--- src/rtl/avsdpll_pkg.sv ---
// avsdpll_pkg
//   Shared types and default constants for the AVSD PLL lock detector.
//   state_t : lock detector FSM states (OFF, ACQ, MEAS, LOCKED)
//   DEF_*   : default parameter values for avsdpll_lock_detect
package avsdpll_pkg;

   typedef enum logic [1:0] {
      OFF    = 2'd0,
      ACQ    = 2'd1,
      MEAS   = 2'd2,
      LOCKED = 2'd3
   } state_t;

   localparam int unsigned DEF_MULT         = 8;
   localparam int unsigned DEF_TOL          = 1;
   localparam int unsigned DEF_LOCK_WINDOWS = 4;
   localparam int unsigned DEF_TIMEOUT      = 16;
   localparam int unsigned DEF_CNT_W        = 8;

endpackage

--- src/rtl/avsdpll_ref_sync.sv ---
// avsdpll_ref_sync
//   Brings the asynchronous reference clock into the CLK domain with a
//   two-flop synchronizer and produces a one-cycle pulse per rising edge.
//   The pulse is visible after the second CLK edge following a REF rise and
//   is acted on by the consumer at the third edge.
// Ports
//   clk      in   sampling clock (PLL output)
//   rst_n    in   asynchronous active-low reset
//   ref_in   in   asynchronous reference clock, sampled as data
//   ref_edge out  one-cycle rising-edge pulse (CLK domain)
module avsdpll_ref_sync (
   input  logic clk,
   input  logic rst_n,
   input  logic ref_in,
   output logic ref_edge
);

   logic sync1;
   logic sync2;
   logic prev;

   always_ff @(posedge clk or negedge rst_n) begin
      if (!rst_n) begin
         sync1 <= 1'b0;
         sync2 <= 1'b0;
         prev  <= 1'b0;
      end else begin
         sync1 <= ref_in;
         sync2 <= sync1;
         prev  <= sync2;
      end
   end

   assign ref_edge = sync2 & ~prev;

endmodule

--- src/rtl/avsdpll_lock_detect.sv ---
// avsdpll_lock_detect
//   Lock detector clocked by the PLL output. Counts CLK cycles between
//   synchronized REF rising edges and asserts lock after LOCK_WINDOWS
//   consecutive periods within MULT +/- TOL. Lock drops on a bad period or
//   when no REF edge arrives for TIMEOUT cycles.
//   Optional feature macro: AVSDPLL_LOCK_STICKY_EN enables the sticky
//   lock_err flag; without it lock_err is tied low and err_clr is ignored.
// Ports
//   CLK        in   PLL output clock, sole clock
//   reset_n    in   asynchronous active-low reset
//   EN_VCO     in   PLL enable; low forces the OFF state
//   REF        in   asynchronous reference clock
//   lock       out  PLL locked
//   period     out  last measured REF period in CLK cycles
//   period_vld out  one-cycle pulse when period updates
//   lock_lost  out  one-cycle pulse when lock falls (not on disable/reset)
//   err_clr    in   clears lock_err
//   lock_err   out  sticky loss-of-lock flag
module avsdpll_lock_detect
   import avsdpll_pkg::*;
#(
   parameter int unsigned MULT         = DEF_MULT,
   parameter int unsigned TOL          = DEF_TOL,
   parameter int unsigned LOCK_WINDOWS = DEF_LOCK_WINDOWS,
   parameter int unsigned TIMEOUT      = DEF_TIMEOUT,
   parameter int unsigned CNT_W        = DEF_CNT_W
) (
   input  logic             CLK,
   input  logic             reset_n,
   input  logic             EN_VCO,
   input  logic             REF,
   output logic             lock,
   output logic [CNT_W-1:0] period,
   output logic             period_vld,
   output logic             lock_lost,
   input  logic             err_clr,
   output logic             lock_err
);

   localparam int unsigned GW = $clog2(LOCK_WINDOWS + 1);

   localparam logic [CNT_W-1:0] CNT_MAX = {CNT_W{1'b1}};
   localparam logic [CNT_W-1:0] P_LO    = CNT_W'(MULT - TOL);
   localparam logic [CNT_W-1:0] P_HI    = CNT_W'(MULT + TOL);
   localparam logic [CNT_W-1:0] TMO     = CNT_W'(TIMEOUT);
   localparam logic [GW-1:0]    G_LAST  = GW'(LOCK_WINDOWS - 1);

   state_t           state;
   state_t           state_n;
   logic [CNT_W-1:0] cnt;
   logic [CNT_W-1:0] cnt_n;
   logic [GW-1:0]    gcnt;
   logic [GW-1:0]    gcnt_n;
   logic [CNT_W-1:0] period_n;
   logic             vld_n;
   logic             lost_n;
   logic             lock_n;

   logic             ref_edge;
   logic [CNT_W-1:0] meas;
   logic             good;
   logic             timeout_hit;

   avsdpll_ref_sync u_ref_sync (
      .clk      (CLK),
      .rst_n    (reset_n),
      .ref_in   (REF),
      .ref_edge (ref_edge)
   );

   // Period ends on the edge cycle itself, hence +1; a saturated count stays
   // saturated so it can never wrap into the good window.
   assign meas        = (cnt == CNT_MAX) ? CNT_MAX : cnt + 1'b1;
   assign good        = (meas >= P_LO) && (meas <= P_HI);
   assign timeout_hit = (cnt == TMO);

   always_ff @(posedge CLK or negedge reset_n) begin
      if (!reset_n) begin
         state      <= OFF;
         cnt        <= '0;
         gcnt       <= '0;
         period     <= '0;
         period_vld <= 1'b0;
         lock_lost  <= 1'b0;
         lock       <= 1'b0;
      end else begin
         state      <= state_n;
         cnt        <= cnt_n;
         gcnt       <= gcnt_n;
         period     <= period_n;
         period_vld <= vld_n;
         lock_lost  <= lost_n;
         lock       <= lock_n;
      end
   end

   always_comb begin
      state_n  = state;
      cnt_n    = (cnt == CNT_MAX) ? cnt : cnt + 1'b1;
      gcnt_n   = gcnt;
      period_n = period;
      vld_n    = 1'b0;
      lost_n   = 1'b0;

      if (ref_edge) begin
         cnt_n = '0;
      end

      case (state)
         OFF: begin
            cnt_n  = '0;
            gcnt_n = '0;
            state_n = ACQ;
         end
         ACQ: begin
            // The first edge only starts the period count.
            gcnt_n = '0;
            if (ref_edge) begin
               state_n = MEAS;
            end
         end
         MEAS: begin
            // An edge takes priority over a coincident timeout.
            if (ref_edge) begin
               period_n = meas;
               vld_n    = 1'b1;
               if (good) begin
                  if (gcnt == G_LAST) begin
                     state_n = LOCKED;
                     gcnt_n  = '0;
                  end else begin
                     gcnt_n = gcnt + 1'b1;
                  end
               end else begin
                  gcnt_n = '0;
               end
            end else if (timeout_hit) begin
               state_n = ACQ;
               gcnt_n  = '0;
            end
         end
         LOCKED: begin
            if (ref_edge) begin
               period_n = meas;
               vld_n    = 1'b1;
               if (!good) begin
                  state_n = MEAS;
                  gcnt_n  = '0;
                  lost_n  = 1'b1;
               end
            end else if (timeout_hit) begin
               state_n = ACQ;
               gcnt_n  = '0;
               lost_n  = 1'b1;
            end
         end
         default: begin
            state_n = OFF;
         end
      endcase

      // Disable overrides everything and is silent: no pulses, no loss report.
      if (!EN_VCO) begin
         state_n  = OFF;
         cnt_n    = '0;
         gcnt_n   = '0;
         period_n = period;
         vld_n    = 1'b0;
         lost_n   = 1'b0;
      end
   end

   assign lock_n = (state_n == LOCKED);

`ifdef AVSDPLL_LOCK_STICKY_EN
   // Set has priority over clear when both happen in the same cycle.
   always_ff @(posedge CLK or negedge reset_n) begin
      if (!reset_n) begin
         lock_err <= 1'b0;
      end else if (lock_lost) begin
         lock_err <= 1'b1;
      end else if (err_clr) begin
         lock_err <= 1'b0;
      end
   end
`else
   logic unused_err_clr;
   assign unused_err_clr = err_clr;
   assign lock_err       = 1'b0;
`endif

endmodule

--- config.mk ---
export PLATFORM = asap7
export DESIGN_NAME = avsdpll_lock_detect
export DESIGN_NICKNAME = d
export VERILOG_FILES = /design/src/rtl/avsdpll_pkg.sv /design/src/rtl/avsdpll_ref_sync.sv /design/src/rtl/avsdpll_lock_detect.sv
export SDC_FILE = /design/constraint.sdc
export NUM_CORES = 1
export LEC_CHECK = 0
export ABC_CLOCK_PERIOD_IN_PS = 210
export BUFFER_PORTS_ARGS = -buffer_cell BUFx2_ASAP7_75t_R
export CAP_MARGIN = 15
export CORE_MARGIN = 2.5
export CORE_UTILIZATION = 58
export CORNER = BC
export DETAILED_ROUTE_END_ITERATION = 7
export HOLD_SLACK_MARGIN = 15.0
export PLACE_DENSITY_LB_ADDON = 0.12
export SLEW_MARGIN = 10
export SYNTH_ARGS = -nofsm -noshare
export SYNTH_HDL_FRONTEND = slang
export SYNTH_SLANG_ARGS = --single-unit
--- constraint.sdc ---
# times in ps, capacitances in fF
create_clock -name CLK -period 210 [get_ports CLK]
set_input_delay 0 -clock CLK [delete_from_list [all_inputs] [get_ports CLK]]
set_output_delay 0 -clock CLK [all_outputs]
set_load 5 [all_outputs]
# After elaboration in Yosys (flattened, before gate mapping)
# Cells that the tools add are included.
dict set report word_totals {
  ff_bits 27
  in_bits 5
  output_inout_bits 12
  wordCells 60
}
dict set report op_classes {
  n_addsub 2
  order_cmp 2
  eq_ne 9
  mux 30
  bitwise 2
  n_reduce_logical 5
}
# operator n
set op_table {}
lappend op_table {{8-bit 2-to-1 mux} 5}
lappend op_table {{3-bit 2-to-1 mux} 7}
lappend op_table {{2-bit 2-to-1 mux} 8}
lappend op_table {{3-bit one-hot mux with 3 select lines} 1}
lappend op_table {{8-bit by 1-bit adder with 8-bit output, second input constant} 1}
lappend op_table {{8-bit by 5-bit == test with 1-bit output, second input constant} 1}
lappend op_table {{8-bit == test, second input constant} 1}
lappend op_table {{8-bit by 3-bit >= comparator with 1-bit output, second input constant} 1}
lappend op_table {{8-bit by 4-bit <= comparator with 1-bit output, second input constant} 1}
lappend op_table {{1-bit 2-to-1 mux} 8}
lappend op_table {{2-bit one-hot mux with 4 select lines} 1}
lappend op_table {{2-bit == test, second input constant} 3}
lappend op_table {{4-bit by 3-bit inequality test with 1-bit output, second input constant} 1}
lappend op_table {{4-bit inequality test, second input constant} 1}
lappend op_table {{2-bit OR reduction} 2}
lappend op_table {{3-bit by 1-bit adder with 3-bit output, second input constant} 1}
lappend op_table {{3-bit by 2-bit == test with 1-bit output, second input constant} 1}
lappend op_table {{3-bit AND reduction} 1}
lappend op_table {{2-bit by 1-bit == test with 1-bit output, second input constant} 1}
lappend op_table {{2-bit zero test} 1}
lappend op_table {{1-bit bitwise AND} 1}
lappend op_table {{1-bit logical AND} 1}
lappend op_table {{1-bit inverter} 1}

# Logic depth before layout (Yosys ltp)
# Gate-level depths: netlist (run 1).
dict set report depth {
  word_depth 9
  mapped_depth 6
  ltp_nobuf 5
}

# By module
# Synthesis (run 1) repeated with hierarchy kept, for this count alone.
dict set report hier_totals {
  cells_unflattened 153
  hier_area_um2 21.710
}
# mod n_inst cells_per_inst area_per_inst_um2 seq_area_each_um2
set by_module_without_submodules {}
lappend by_module_without_submodules {avsdpll_lock_detect 1 146 20.266 9.098}
lappend by_module_without_submodules {avsdpll_ref_sync 1 7 1.443 1.137}

# Worst setup path before layout (run 1)
# No wires, ideal clock.
dict set report synth_path {
  kind {reg-to-reg}
  from {register cnt[2]}
  to {register period[1]}
  setup_time_ps 14.7
  t_arrival_ps 178.8
  setup_slack_ps 16.5
  stages_incl_launch_ff 7
  path_buffers 1
  synth_period_minus_slack_ps 193.5
  path_cell_list {DFFASRHQNx1 -> BUFx6f -> OR5x1 -> OR3x2 -> NOR2x2 -> OR2x2 -> OA21x2}
}
dict set report synth_via {
  elab_chain_len 2
}
# item line_no
set synth_rtl {}
lappend synth_rtl {{start: declaration} avsdpll_lock_detect.sv:50} ;# logic [CNT_W-1:0] cnt;
lappend synth_rtl {{start signal: assignment} avsdpll_lock_detect.sv:88} ;# cnt <= cnt_n;
lappend synth_rtl {{8-bit == test} avsdpll_lock_detect.sv:73} ;# assign meas = (cnt == CNT_MAX) ? CNT_MAX : cnt + 1'b1;
lappend synth_rtl {{8-bit 2-to-1 mux} avsdpll_lock_detect.sv:73}
lappend synth_rtl {{end signal: assignment} avsdpll_lock_detect.sv:90} ;# period <= period_n;
lappend synth_rtl {{end: declaration} avsdpll_lock_detect.sv:33} ;# output logic [CNT_W-1:0] period,
# No other way between the ends.
# A chain may end at the register's enable or synchronous reset.

# Final worst setup path (run 1)
dict set report layout_path {
  from {register cnt[1]}
  to {register state[0]}
}
dict set report layout_via {
  elab_chain_len 8
}
# item line_no
set layout_rtl {}
lappend layout_rtl {{8-bit by 1-bit adder with 8-bit output / 8-bit == test (equally long branches)} avsdpll_lock_detect.sv:73}
lappend layout_rtl {{8-bit 2-to-1 mux} avsdpll_lock_detect.sv:73}
lappend layout_rtl {{8-bit by 3-bit >= comparator with 1-bit output / 8-bit by 4-bit <= comparator with 1-bit output (equally long branches)} avsdpll_lock_detect.sv:74} ;# assign good = (meas >= P_LO) && (meas <= P_HI);
lappend layout_rtl {{1-bit logical AND} avsdpll_lock_detect.sv:74}
lappend layout_rtl {{2-bit 2-to-1 mux, on equally long branches} {avsdpll_lock_detect.sv:146, avsdpll_lock_detect.sv:127}}
lappend layout_rtl {{2-bit 2-to-1 mux, on equally long branches} {avsdpll_lock_detect.sv:143, avsdpll_lock_detect.sv:124}}
lappend layout_rtl {{2-bit one-hot mux with 4 select lines *} avsdpll_lock_detect.sv:109} ;# case (state)
lappend layout_rtl {{2-bit 2-to-1 mux *} avsdpll_lock_detect.sv:163} ;# if (!EN_VCO) begin
lappend layout_rtl {{named net state_n[0]} avsdpll_lock_detect.sv:49} ;# state_t state_n;
lappend layout_rtl {{end signal: assignment} avsdpll_lock_detect.sv:87} ;# state <= state_n;
lappend layout_rtl {{end: declaration} avsdpll_lock_detect.sv:48} ;# state_t state;
# Mark *: on every way through the listed nets, which the timed path passes. The rest lies on a longest branch.

==> results of run 1 <==
cells by family after synthesis:
group                     Yosys count
and+or+nand+nor                    59
AOI/OAI and AO/OA                  32
other                               2
buffers and inverters              32
DFF                                27
xor gates and xnor gates            1
cell usage after synthesis (2+ instances only):
cell type    number  share of area [%]
OA211x2           4                2.2
DFFASRHQNx1      27                 48
AND3x1           11                4.5
OR3x1             4                1.6
AND2x2           14                5.7
NOR2x1            3                1.2
AO21x1            9                3.7
INVx1            23                4.7
AND4x1            3                1.4
OR2x2             3                1.2
BUFx6f            2                1.4
OAI21x1           3                1.6
OR5x1             2                1.1
OA21x2           11                5.3
NAND2x1          13                5.3
AOI21x1           2                1.1
BUFx3             2               0.82
BUFx2             5                1.7
per-layer routing:
layer  up-vias  share of wire (%)
M1         580                  -
M2         794                 36
M3          79                 51
M4           9                 11
M5           0                1.4
M6           0                  0
M7           -                  0
worst register-to-register path, stage delays in order, from the launching register on:
cell and delay, ps:
DFFASRHQNx1 67, AND3x1 27, AND5x1 35, AO21x1 16, AO21x1 14, AND3x1 18
BUFx2 13
registers in the layout (all words and copies together) (netlist names):
name,flops
period_vld,1
lock_lost,1
u_ref_sync.prev,1
period,8
gcnt,3
u_ref_sync.sync1,1
state,2
u_ref_sync.sync2,1
cnt,8
lock,1
final cells by class:
| type | count | area, um^2 | share of cell area, % |
|---|---|---|---|
| clock buffer | 4 | 0.292 | 1.13 |
| inverter | 23 | 1.01 | 3.90 |
| multi-input combinational | 92 | 9.14 | 35.5 |
| sequential | 27 | 10.2 | 39.7 |
| tap | 42 | 1.22 | 4.75 |
| tie | 28 | 1.22 | 4.75 |
| timing repair buffer | 35 | 2.65 | 10.3 |
worst min path at each step:
stage | endpoint | slack, ps | depth (start not counted)
finish | state[1] | 12 | 5
global route | state[0] | 16 | 5
CTS | u_ref_sync.sync1 | 16 | 6
floorplan | cnt[0] | -17 | 0
detailed placement | u_ref_sync.sync1 | 1 | 1
global placement | u_ref_sync.sync1 | 1 | 1
metrics by stage:
step	instance area (um^2)	cells	hold slack (ps)	setup WS, ps
2_1_floorplan	22.4	179	-16.9	16.5
6_report	25.8	251	12.4	9.46
3_5_place_dp	24.5	233	1.17	14.2
4_1_cts	25.8	251	16.2	10.6
3_3_place_gp	24.5	233	1.19	15.4
5_1_grt	25.8	251	15.7	6.12
power by group:
part	leakage (nW)	total, W	switching, W	internal [W]
registers	2.89	0.000164	0.0000131	0.000151
clock network	0.174	0.0000817	0.0000560	0.0000257
logic	9.83	0.000102	0.0000574	0.0000449
total	12.9	0.000348	0.000127	0.000221
==> impl_results.md, run 1 <==
* Fin. Hold Viols at 0
* Power per cell area at 13500 nW/um^2
* Worst path depth at 6
* Drt first pass iters at 4
* Commonest non-fill, non-tap cell in the layout: BUFx2
* First-pass GRT wire length at slightly above 600 um
* # hold bufs at CTS at 14
* CTS H-tree lvls at 1
* Root Driver: BUFx2
* Wire length per cell at 1.43 um
* Ant. Diodes at 0
* Synthesis-stage register bit count at 27
* Clock Pin Slew Worst Setup and Hold Paths at 32 ps
* Final max-slew violation count at 0
* GP Congestion at ~0.5
* Post-CTS setup buffer count at 0
* Final min period at 201 ps
* M3 usage at about 7.6%
* Fmax at 4.99 GHz
* Synth warnings at 1
* Status: completed
* Syn avg cell area at 0.139 um^2
* Asr flop ratio synth at 100%
* Final worst-path cycle share at roughly 95%
* Chip Width at 11.1 um
* Max-cap viol count at 0
* DIE AREA at approximately 120 um^2
* Worst slew pin tran at about 90 ps
* Worst Reg-to-Reg Cells at 6
* Syn-to-layout area delta at 21.0%
* CP endpoint: state[0]
* Post-synthesis cell count at 153
* Critical Path AT at between 200 and 250 ps
* Clock Latency Late Sink at 38 ps
* Initial core utilization at between 60 and 70%
* TritonCTS Buffers at 3
* Worst setup startpoint: cnt[1]
* Core Area at 34.0 um^2
* Via count at 1462
* Max-slew headroom at approximately 72%
* Number of global-route vias before repair at 1353
* WP buf/inv at 1
* Starting DRT DRC Count at 25
* Worst hold path type: in -> async
* Largest net degree at the start of global routing at 28
* Fin util at 75.8%
* DRT Wirelength at between 300 and 400 um
* Dpl hpwl at 275 um
* Post-synthesis adder-cell area fraction at 0%
* DR WL M3 at 184 um
* # IOs at 17
* Final nets at approximately 220
* Critical path cell sequence: AND3x1 -> AND5x1 -> AO21x1 -> AO21x1 -> AND3x1 -> BUFx2
* Post-DR vias/cell at between 5 and 6
* Routed Antenna Nets at 0
* Commonest non-fill, non-tap cells in the layout: BUFx2 (32), DFFASRHQNx1 (27), TIEHIx1 (27)
* Worst endpoint required time at ~240 ps
* Compound-Gate Fraction of Synth Area at 16.0%
* # rows at 21
* Clock Path Buffers at 2
* Peak VDD IR at 3.41 mV
* Yosys cell types at 30
* Fraction of layout cells with a size suffix above 1 at 36.8%
* Crit path max fanout at 7
* Reg2reg setup slack at 9 ps
* M2 Wirelength at about 130 um
* CP top delay family: simple AND/OR/NAND/NOR gates
* Post-synth top flop: DFFASRHQNx1
* GR M2 Demand/Resource at under 10%
* Kind of critical path: reg -> reg
* Layer with the highest usage: M2
* Post-Syn Area at 21.3 um^2
* Critical path endpoint category: flip-flop
* Clock Skews at 3.99 ps
* Layout fillers at 170
* RSZ-0062 raised after global routing: no
* Worst r2r dst: state[0]
* Worst reg2reg path startpoint: cnt[1]
* Die H at around 11 um
* Gr ovfl total at 0
* Main combinational cell family by area after synthesis: simple AND/OR/NAND/NOR gates
* Clk sinks at 27
* TNS Setup at 0 ps
* Slowest cell on crit path: DFFASRHQNx1
* Overall Global Routing Usage at around 3.7%
* Static Leak at 12.9 nW
* # resized after CTS at 0
* Pwr Total at 0.000348 W
* Simple-gate area share of the yosys netlist at 26.1%
* Seq/Total Area, Yosys at roughly half
* CTS tree: built
* CP startpoint kind: flip-flop
* WL M4 at 39 um
* # DRC at 0
* Max incr delay on CP at ~67 ps
* M4 GRT Util at under 10%
* # setup viols final at 0
* XOR/XNOR share of the synthesized area at less than 1%
* Port Buffer Count at 14
Note: power is estimated with default switching activity, not from simulation.
==> run 2: changes to the inputs <==
--- a/config.mk
+++ b/config.mk
@@ -5,11 +5,11 @@
 export SDC_FILE = /design/constraint.sdc
 export NUM_CORES = 1
 export LEC_CHECK = 0
-export ABC_CLOCK_PERIOD_IN_PS = 210
+export ABC_CLOCK_PERIOD_IN_PS = 170
 export BUFFER_PORTS_ARGS = -buffer_cell BUFx2_ASAP7_75t_R
 export CAP_MARGIN = 15
 export CORE_MARGIN = 2.5
-export CORE_UTILIZATION = 58
+export CORE_UTILIZATION = 52
 export CORNER = BC
 export DETAILED_ROUTE_END_ITERATION = 7
 export HOLD_SLACK_MARGIN = 15.0
==> constraint.sdc (replaced) <==
# times in ps, capacitances in fF
create_clock -name CLK -period 170 [get_ports CLK]
set_input_delay 0 -clock CLK [delete_from_list [all_inputs] [get_ports CLK]]
set_output_delay 0 -clock CLK [all_outputs]
set_load 5 [all_outputs]
==> run 2 against run 1 <==
  * The flow now finishes with violations (setup timing)
  * Power grew 25%
  * Clock skew is 0.55 ps lower
  * Sequential share of layout area decreased by 2.7 points
  * Routed wire length grew 13%
  * Critical endpoint is now period[1]
  * Largest power group unchanged
==> impl_results.md, run 2 (synthesis gave the netlist of run 1 again) <==
* Final Hold Slack at 14.8 ps (+2.42 ps)
* Ant. Diodes at 0 (unchanged)
* Worst endpoint required time at 197 ps (-40 ps)
* Fin. Hold Viols at 0 (unchanged)
* Chip Width at 11.4 um (+3.1%)
* Cell Int Power at 0.000279 W (+26%)
* Commonest non-fill, non-tap cell in the layout: BUFx2
* Worst hold path type: in -> async
* Commonest non-fill, non-tap cells in the layout: BUFx2 (31), DFFASRHQNx1 (27), TIEHIx1 (27)
* Port Buffer Count at 14 (unchanged)
* Starting DRT DRC Count at 48 (+92%)
* # DRC at 0 (unchanged)
* Peak VDD IR at 4.26 mV (+25%)
* Drt first pass iters at 2 (-2)
* Failing checks: setup timing
* Post-DR vias/cell at 5.70 (-2.2%)
* Clock Skews at 3.44 ps (-0.553 ps)
* Syn-to-layout area delta at 30.0%
* Clock Pin Slew Worst Setup and Hold Paths at 32 ps (about the same)
* Final nets at 234 (+8.8%)
* Clock Path Buffers at 2 (unchanged)
* Critical path cell sequence: OR5x1 -> OR3x2 -> NOR2x2 -> OR2x2 -> OA21x2
* Wire length per cell at 1.49 um (+3.8%)
* TritonCTS Buffers at 3 (unchanged)
* First-pass GRT wire length at 662 um (+9.4%)
* Share of power burned in registers at 46.0% (-1.1 points)
* Gate power share at 31.0% (+1.6 points)
* Power per cell area at 15800 nW/um^2 (+17%)
* Clk sinks at 27 (unchanged)
* Status: complete, but fails checks
* Net Switching at 0.000158 W (+25%)
* Dpl hpwl at 317 um (+15%)
* Kind of critical path: reg -> reg
* Critical Path AT at 210 ps (-18 ps)
* Clock share of power at 23.0% (-0.5 points)
* Slowest cell on crit path: DFFASRHQNx1
* Static Leak at 15.8 nW (+22%)
* Crit path max fanout at 7 (unchanged)
* Max incr delay on CP at 57 ps (-10 ps)
* Root Driver: BUFx2
* Final min period at 182 ps (-18.1 ps)
* Sw Share at 36.2% (-0.14 points)
* Critical path endpoint category: flip-flop
* GP Congestion at 0.529 (+7.5%)
* DRT Wirelength at 404 um (+13%)
* # rows at 22 (+4.8%)
* Max-cap viol count at 0 (unchanged)
* # IOs at 17 (unchanged)
* CP startpoint kind: flip-flop
* Core Area at 37.5 um^2 (+10%)
* Clock Latency Late Sink at 37 ps (about the same)
* Fmax at 5.48 GHz (+9.9%)
* Pwr Total at 0.000437 W (+25%)
* Number of global-route vias before repair at 1509 (+12%)
* Worst slew pin tran at 87.4 ps (-2.95 ps)
* Final worst setup slack at -12.4 ps (-21.9 ps)
* Via count at 1550 (+6.0%)
* Die H at 11.4 um (+3.1%)
* CTS tree: built
* CP top delay family: simple AND/OR/NAND/NOR gates
* TNS Setup at -176 ps (-176 ps)
* Fraction of layout cells with a size suffix above 1 at 42.5% (+5.7 points)
* DIE AREA at 130 um^2 (+6.2%)
* Initial core utilization at 56.8% (-5.9 points)
* Biggest regs: cnt x8, period x8, gcnt x3
* Largest net degree at the start of global routing at 28 (unchanged)
* Final worst-path cycle share at 107% (+12 points)
* Layout fillers at 210 (+24%)
* CTS H-tree lvls at 1 (unchanged)
* # setup viols final at 19 (+19)
* Max-slew headroom at 72.7% (+0.92 points)
* Overall Global Routing Usage at 3.75% (+0.084 points)
* WP buf/inv at 0 (-1)
* Final max-slew violation count at 0 (unchanged)
* Routed Antenna Nets at 0 (unchanged)
* Gr ovfl total at 0 (unchanged)
* RSZ-0062 raised after global routing: yes
==> run 2: worst register-to-register path, delay by kind of cell, from the launching register on <==
| family | cells | stage delay (ps) |
|---|---|---|
| and+or+nand+nor | 4 | 101 |
| DFF | 1 | 57 |
| AOI/OAI and AO/OA | 1 | 15 |
==> run 2: layout make-up <==
cell class | count | area [um^2] | share of cell area (%)
clock buffer | 4 | 0.292 | 1.05
inverter | 23 | 1.01 | 3.63
multi-input combinational | 92 | 9.26 | 33.4
sequential | 27 | 10.2 | 37.0
tap | 44 | 1.28 | 4.63
tie | 28 | 1.22 | 4.42
timing repair buffer | 54 | 4.39 | 15.9
==> run 2: power groups by stage <==
stage	clock network (W)	logic, W	registers [W]
after global routing	0.000111	0.000141	0.000203
after global placement	0	0.000127	0.000205
after floorplan	0	0.0000949	0.000203
after detailed placement	0	0.000128	0.000206
final	0.000101	0.000135	0.000201
after CTS	0.000103	0.000137	0.000201
==> run 2: routing by layer <==
layer | wire (um) | vias up | global-route usage (%)
M1 | - | 618 | -
M2 | 144 | 862 | 7.35
M3 | 220 | 58 | 8.48
M4 | 33 | 12 | 1.58
M5 | 5 | 0 | 0.549
M6 | 0 | 0 | 0
M7 | 0 | - | 0
==> run 2: final timing paths <==
check,start,endpoint,slack [ps],cells after the start
hold / removal,reset_n,state[0],15,5
hold reg to reg,u_ref_sync.sync1,u_ref_sync.sync2,32,1
setup reg to reg,cnt[0],period[1],-12,5
min in group CLK,REF,u_ref_sync.sync1,18,6
setup / recovery,cnt[0],period[1],-12,5
max in group asynchronous,reset_n,period[0],131,5
==> run 2: through the flow <==
stage / setup slack [ps] / cell area, um^2 / cells / util, %
after floorplan: -23.4 / 22.4 / 179 / -
after detailed placement: -15.2 / 26.0 / 251 / 69.2
after CTS: -10.5 / 27.7 / 272 / 73.8
final: -12.4 / 27.7 / 272 / 73.8
after global routing: -15.7 / 27.7 / 272 / 73.8
after global placement: -11.8 / 26.0 / 251 / 69.2
==> run 2: repair_timing <==
action | in CTS | in global routing
setup endpoints to repair | 18 | 19
hold buffers | 13 | 0
hold endpoints to repair | 37 | 0
pin swaps | 9 | 1
setup buffers | 4 | 0
gates resized for setup | 2 | 0
==> run 3: changes to the inputs <==
--- a/config.mk
+++ b/config.mk
@@ -8,7 +8,7 @@
 export ABC_CLOCK_PERIOD_IN_PS = 170
 export BUFFER_PORTS_ARGS = -buffer_cell BUFx2_ASAP7_75t_R
 export CAP_MARGIN = 15
-export CORE_MARGIN = 2.5
+export CORE_MARGIN = 1
 export CORE_UTILIZATION = 52
 export CORNER = BC
 export DETAILED_ROUTE_END_ITERATION = 7
==> run 3 against run 2 <==
  * The flow still finishes with violations (setup timing)
  * Via count shrank 1.3%
  * Non-clock buffer count is 3 lower
  * Register-to-register slack hardly changed
  * Critical path depth rose by 1
  * Clock-buffer cell count is the same
  * Combinational power hardly changed
  * Critical endpoint is now state[0]
  * Largest power group unchanged
==> impl_results.md, run 3 (synthesis gave the netlist of run 1 again) <==
* Port Buffer Count at 14 (unchanged)
* Final std cells w/o fill at 271 (-0.37%)
* Starting DRT DRC Count at 13 (-73%)
* TritonCTS Buffers at 3 (unchanged)
* # DRC at 0 (unchanged)
* First-pass GRT wire length at 633 um (-4.4%)
* Core Area at 39.6 um^2 (+5.4%)
* DIE AREA at 70.6 um^2 (-46%)
* CP startpoint kind: flip-flop
* Final instance area at 27.4 um^2 (-0.95%)
* Initial core utilization at 53.8% (-2.9 points)
* CTS tree: built
* Commonest non-fill, non-tap cell in the layout: BUFx2
* Number of global-route vias before repair at 1504 (-0.33%)
* Failing checks: setup timing
* Die H at 8.40 um (-26%)
* Gr ovfl total at 0 (unchanged)
* Fraction of layout cells with a size suffix above 1 at 41.8% (-0.77 points)
* Ant. Diodes at 0 (unchanged)
* Layout fillers at 233 (+11%)
* Crit path max fanout at 4 (-3)
* Place WS at -13.0 ps (+2.22 ps)
* Max-slew headroom at 73.8% (+1.1 points)
* Drt first pass iters at 2 (unchanged)
* Fin. Hold Viols at 0 (unchanged)
* Final worst-path cycle share at 107% (-0.31 points)
* Overall Global Routing Usage at 7.10% (+3.3 points)
* Placed cells at 253 (+0.80%)
* Biggest regs: cnt x8, period x8, gcnt x3
* Critical path endpoint category: flip-flop
* Static Leak at 15.3 nW (-3.0%)
* Final max-slew violation count at 0 (unchanged)
* Worst hold path type: in -> reg
* Peak VDD IR at 5.61 mV (+32%)
* Final worst setup slack at -11.9 ps (+0.531 ps)
* Routed Antenna Nets at 0 (unchanged)
* Power per cell area at 15800 nW/um^2 (+0.42%)
* Dpl hpwl at 283 um (-11%)
* Syn-to-layout area delta at 28.7%
* WL M4 at 30 um (-9.1%)
* Critical Path AT at 206 ps (-4 ps)
* Reg area at 10.2 um^2 (unchanged)
* RSZ-0062 raised after global routing: yes
* Final min period at 182 ps (-0.531 ps)
* Placement Cell Area at 26.0 um^2 (unchanged)
* Clock Skews at 4.04 ps (+0.604 ps)
* Clk sinks at 27 (unchanged)
* CTS H-tree lvls at 1 (unchanged)
* Largest net degree at the start of global routing at 28 (unchanged)
* Kind of critical path: reg -> reg
* Clock Pin Slew Worst Setup and Hold Paths at 32 ps (about the same)
* Status: complete, but fails checks
* DRT Wirelength at 378 um (-6.4%)
* Worst endpoint required time at 194 ps (-3 ps)
* Top sig layer: M5
* Post-DR vias/cell at 5.65 (-0.93%)
* Clock Latency Late Sink at 38 ps (about the same)
* Via count at 1530 (-1.3%)
* Root Driver: BUFx2
* M2 Wirelength at 133 um (-7.6%)
* Wire length per cell at 1.39 um (-6.1%)
* DR WL M3 at 209 um (-5.0%)
* Fmax at 5.50 GHz (+0.29%)
* # rows at 23 (+4.5%)
* Worst slew pin tran at 84.0 ps (-3.47 ps)
* # IOs at 17 (unchanged)
* Max-cap viol count at 0 (unchanged)
* GP Congestion at 0.512 (-3.2%)
* Clock Path Buffers at 2 (unchanged)
* Final nets at 231 (-1.3%)
* Chip Width at 8.40 um (-26%)
* Multi-input logic area at 9.20 um^2 (-0.63%)
* # setup viols final at 17 (-2)
* Commonest non-fill, non-tap cells in the layout: BUFx2 (31), DFFASRHQNx1 (27), TIEHIx1 (27)
-- run 3: changes by cell type in the layout (fill, tap and decap cells not counted) --
cell | previous run | this run
AND2x4 | 2 | 1
BUFx3 | 26 | 23
AND2x2 | 13 | 14
-- run 3: through the flow --
stage               hold slack [ps]  power [W]  util (%)  setup TNS, ps
CTS                            15.0   0.000436      69.3           -151
detailed placement             1.40   0.000333      65.7          -88.7
floorplan                     -16.9   0.000298         -           -238
global placement               1.26   0.000331      65.7          -60.2
finish                         16.5   0.000434      69.3           -154
global route                   17.8   0.000446      69.3           -230
-- run 3: layout make-up --
cell class,count,area share (%)
Timing Repair Buffer,51,15.0
Clock buffer,4,1.06
Tie cell,28,4.47
Tap cell,46,4.89
Sequential cell,27,37.3
Inverter,23,3.67
Multi-Input combinational cell,92,33.5
-- run 3: final timing paths --
check,cells after the start,start,slack (ps),endpoint
max,6,cnt[1],-12,state[0]
min,6,EN_VCO,17,state[1]
max reg2reg,6,cnt[1],-12,state[0]
min reg2reg,1,u_ref_sync.sync1,33,u_ref_sync.sync2
max in group asynchronous,5,reset_n,132,period[6]
min in group asynchronous,5,reset_n,18,gcnt[2]
-- run 3: power by group --
part	internal, W	total, W	switching [W]
clock	0.0000317	0.000100	0.0000685
sequential	0.000186	0.000201	0.0000144
combinational	0.0000590	0.000133	0.0000743
-- run 3: routing by layer --
metal,GRT usage [%],vias to the layer above
M1,-,612
M2,14.2,853
M3,16.4,58
M4,2.58,7
M5,1.13,0
M6,0,0
M7,0,-
-- run 3: timing repair --
item	in CTS	in global routing
endpoints found under the hold margin	39	0
pin swaps	13	5
gates resized for setup	2	0
hold buffers	13	0
setup endpoints to repair	19	19
setup buffers	1	0
-- run 3: critical path: stages (launching register included) --
cell and delay (ps):
DFFASRHQNx1 51, BUFx3 19, AND3x1 20, AND5x1 30
AO21x1 14, AO21x1 14, AND3x1 19
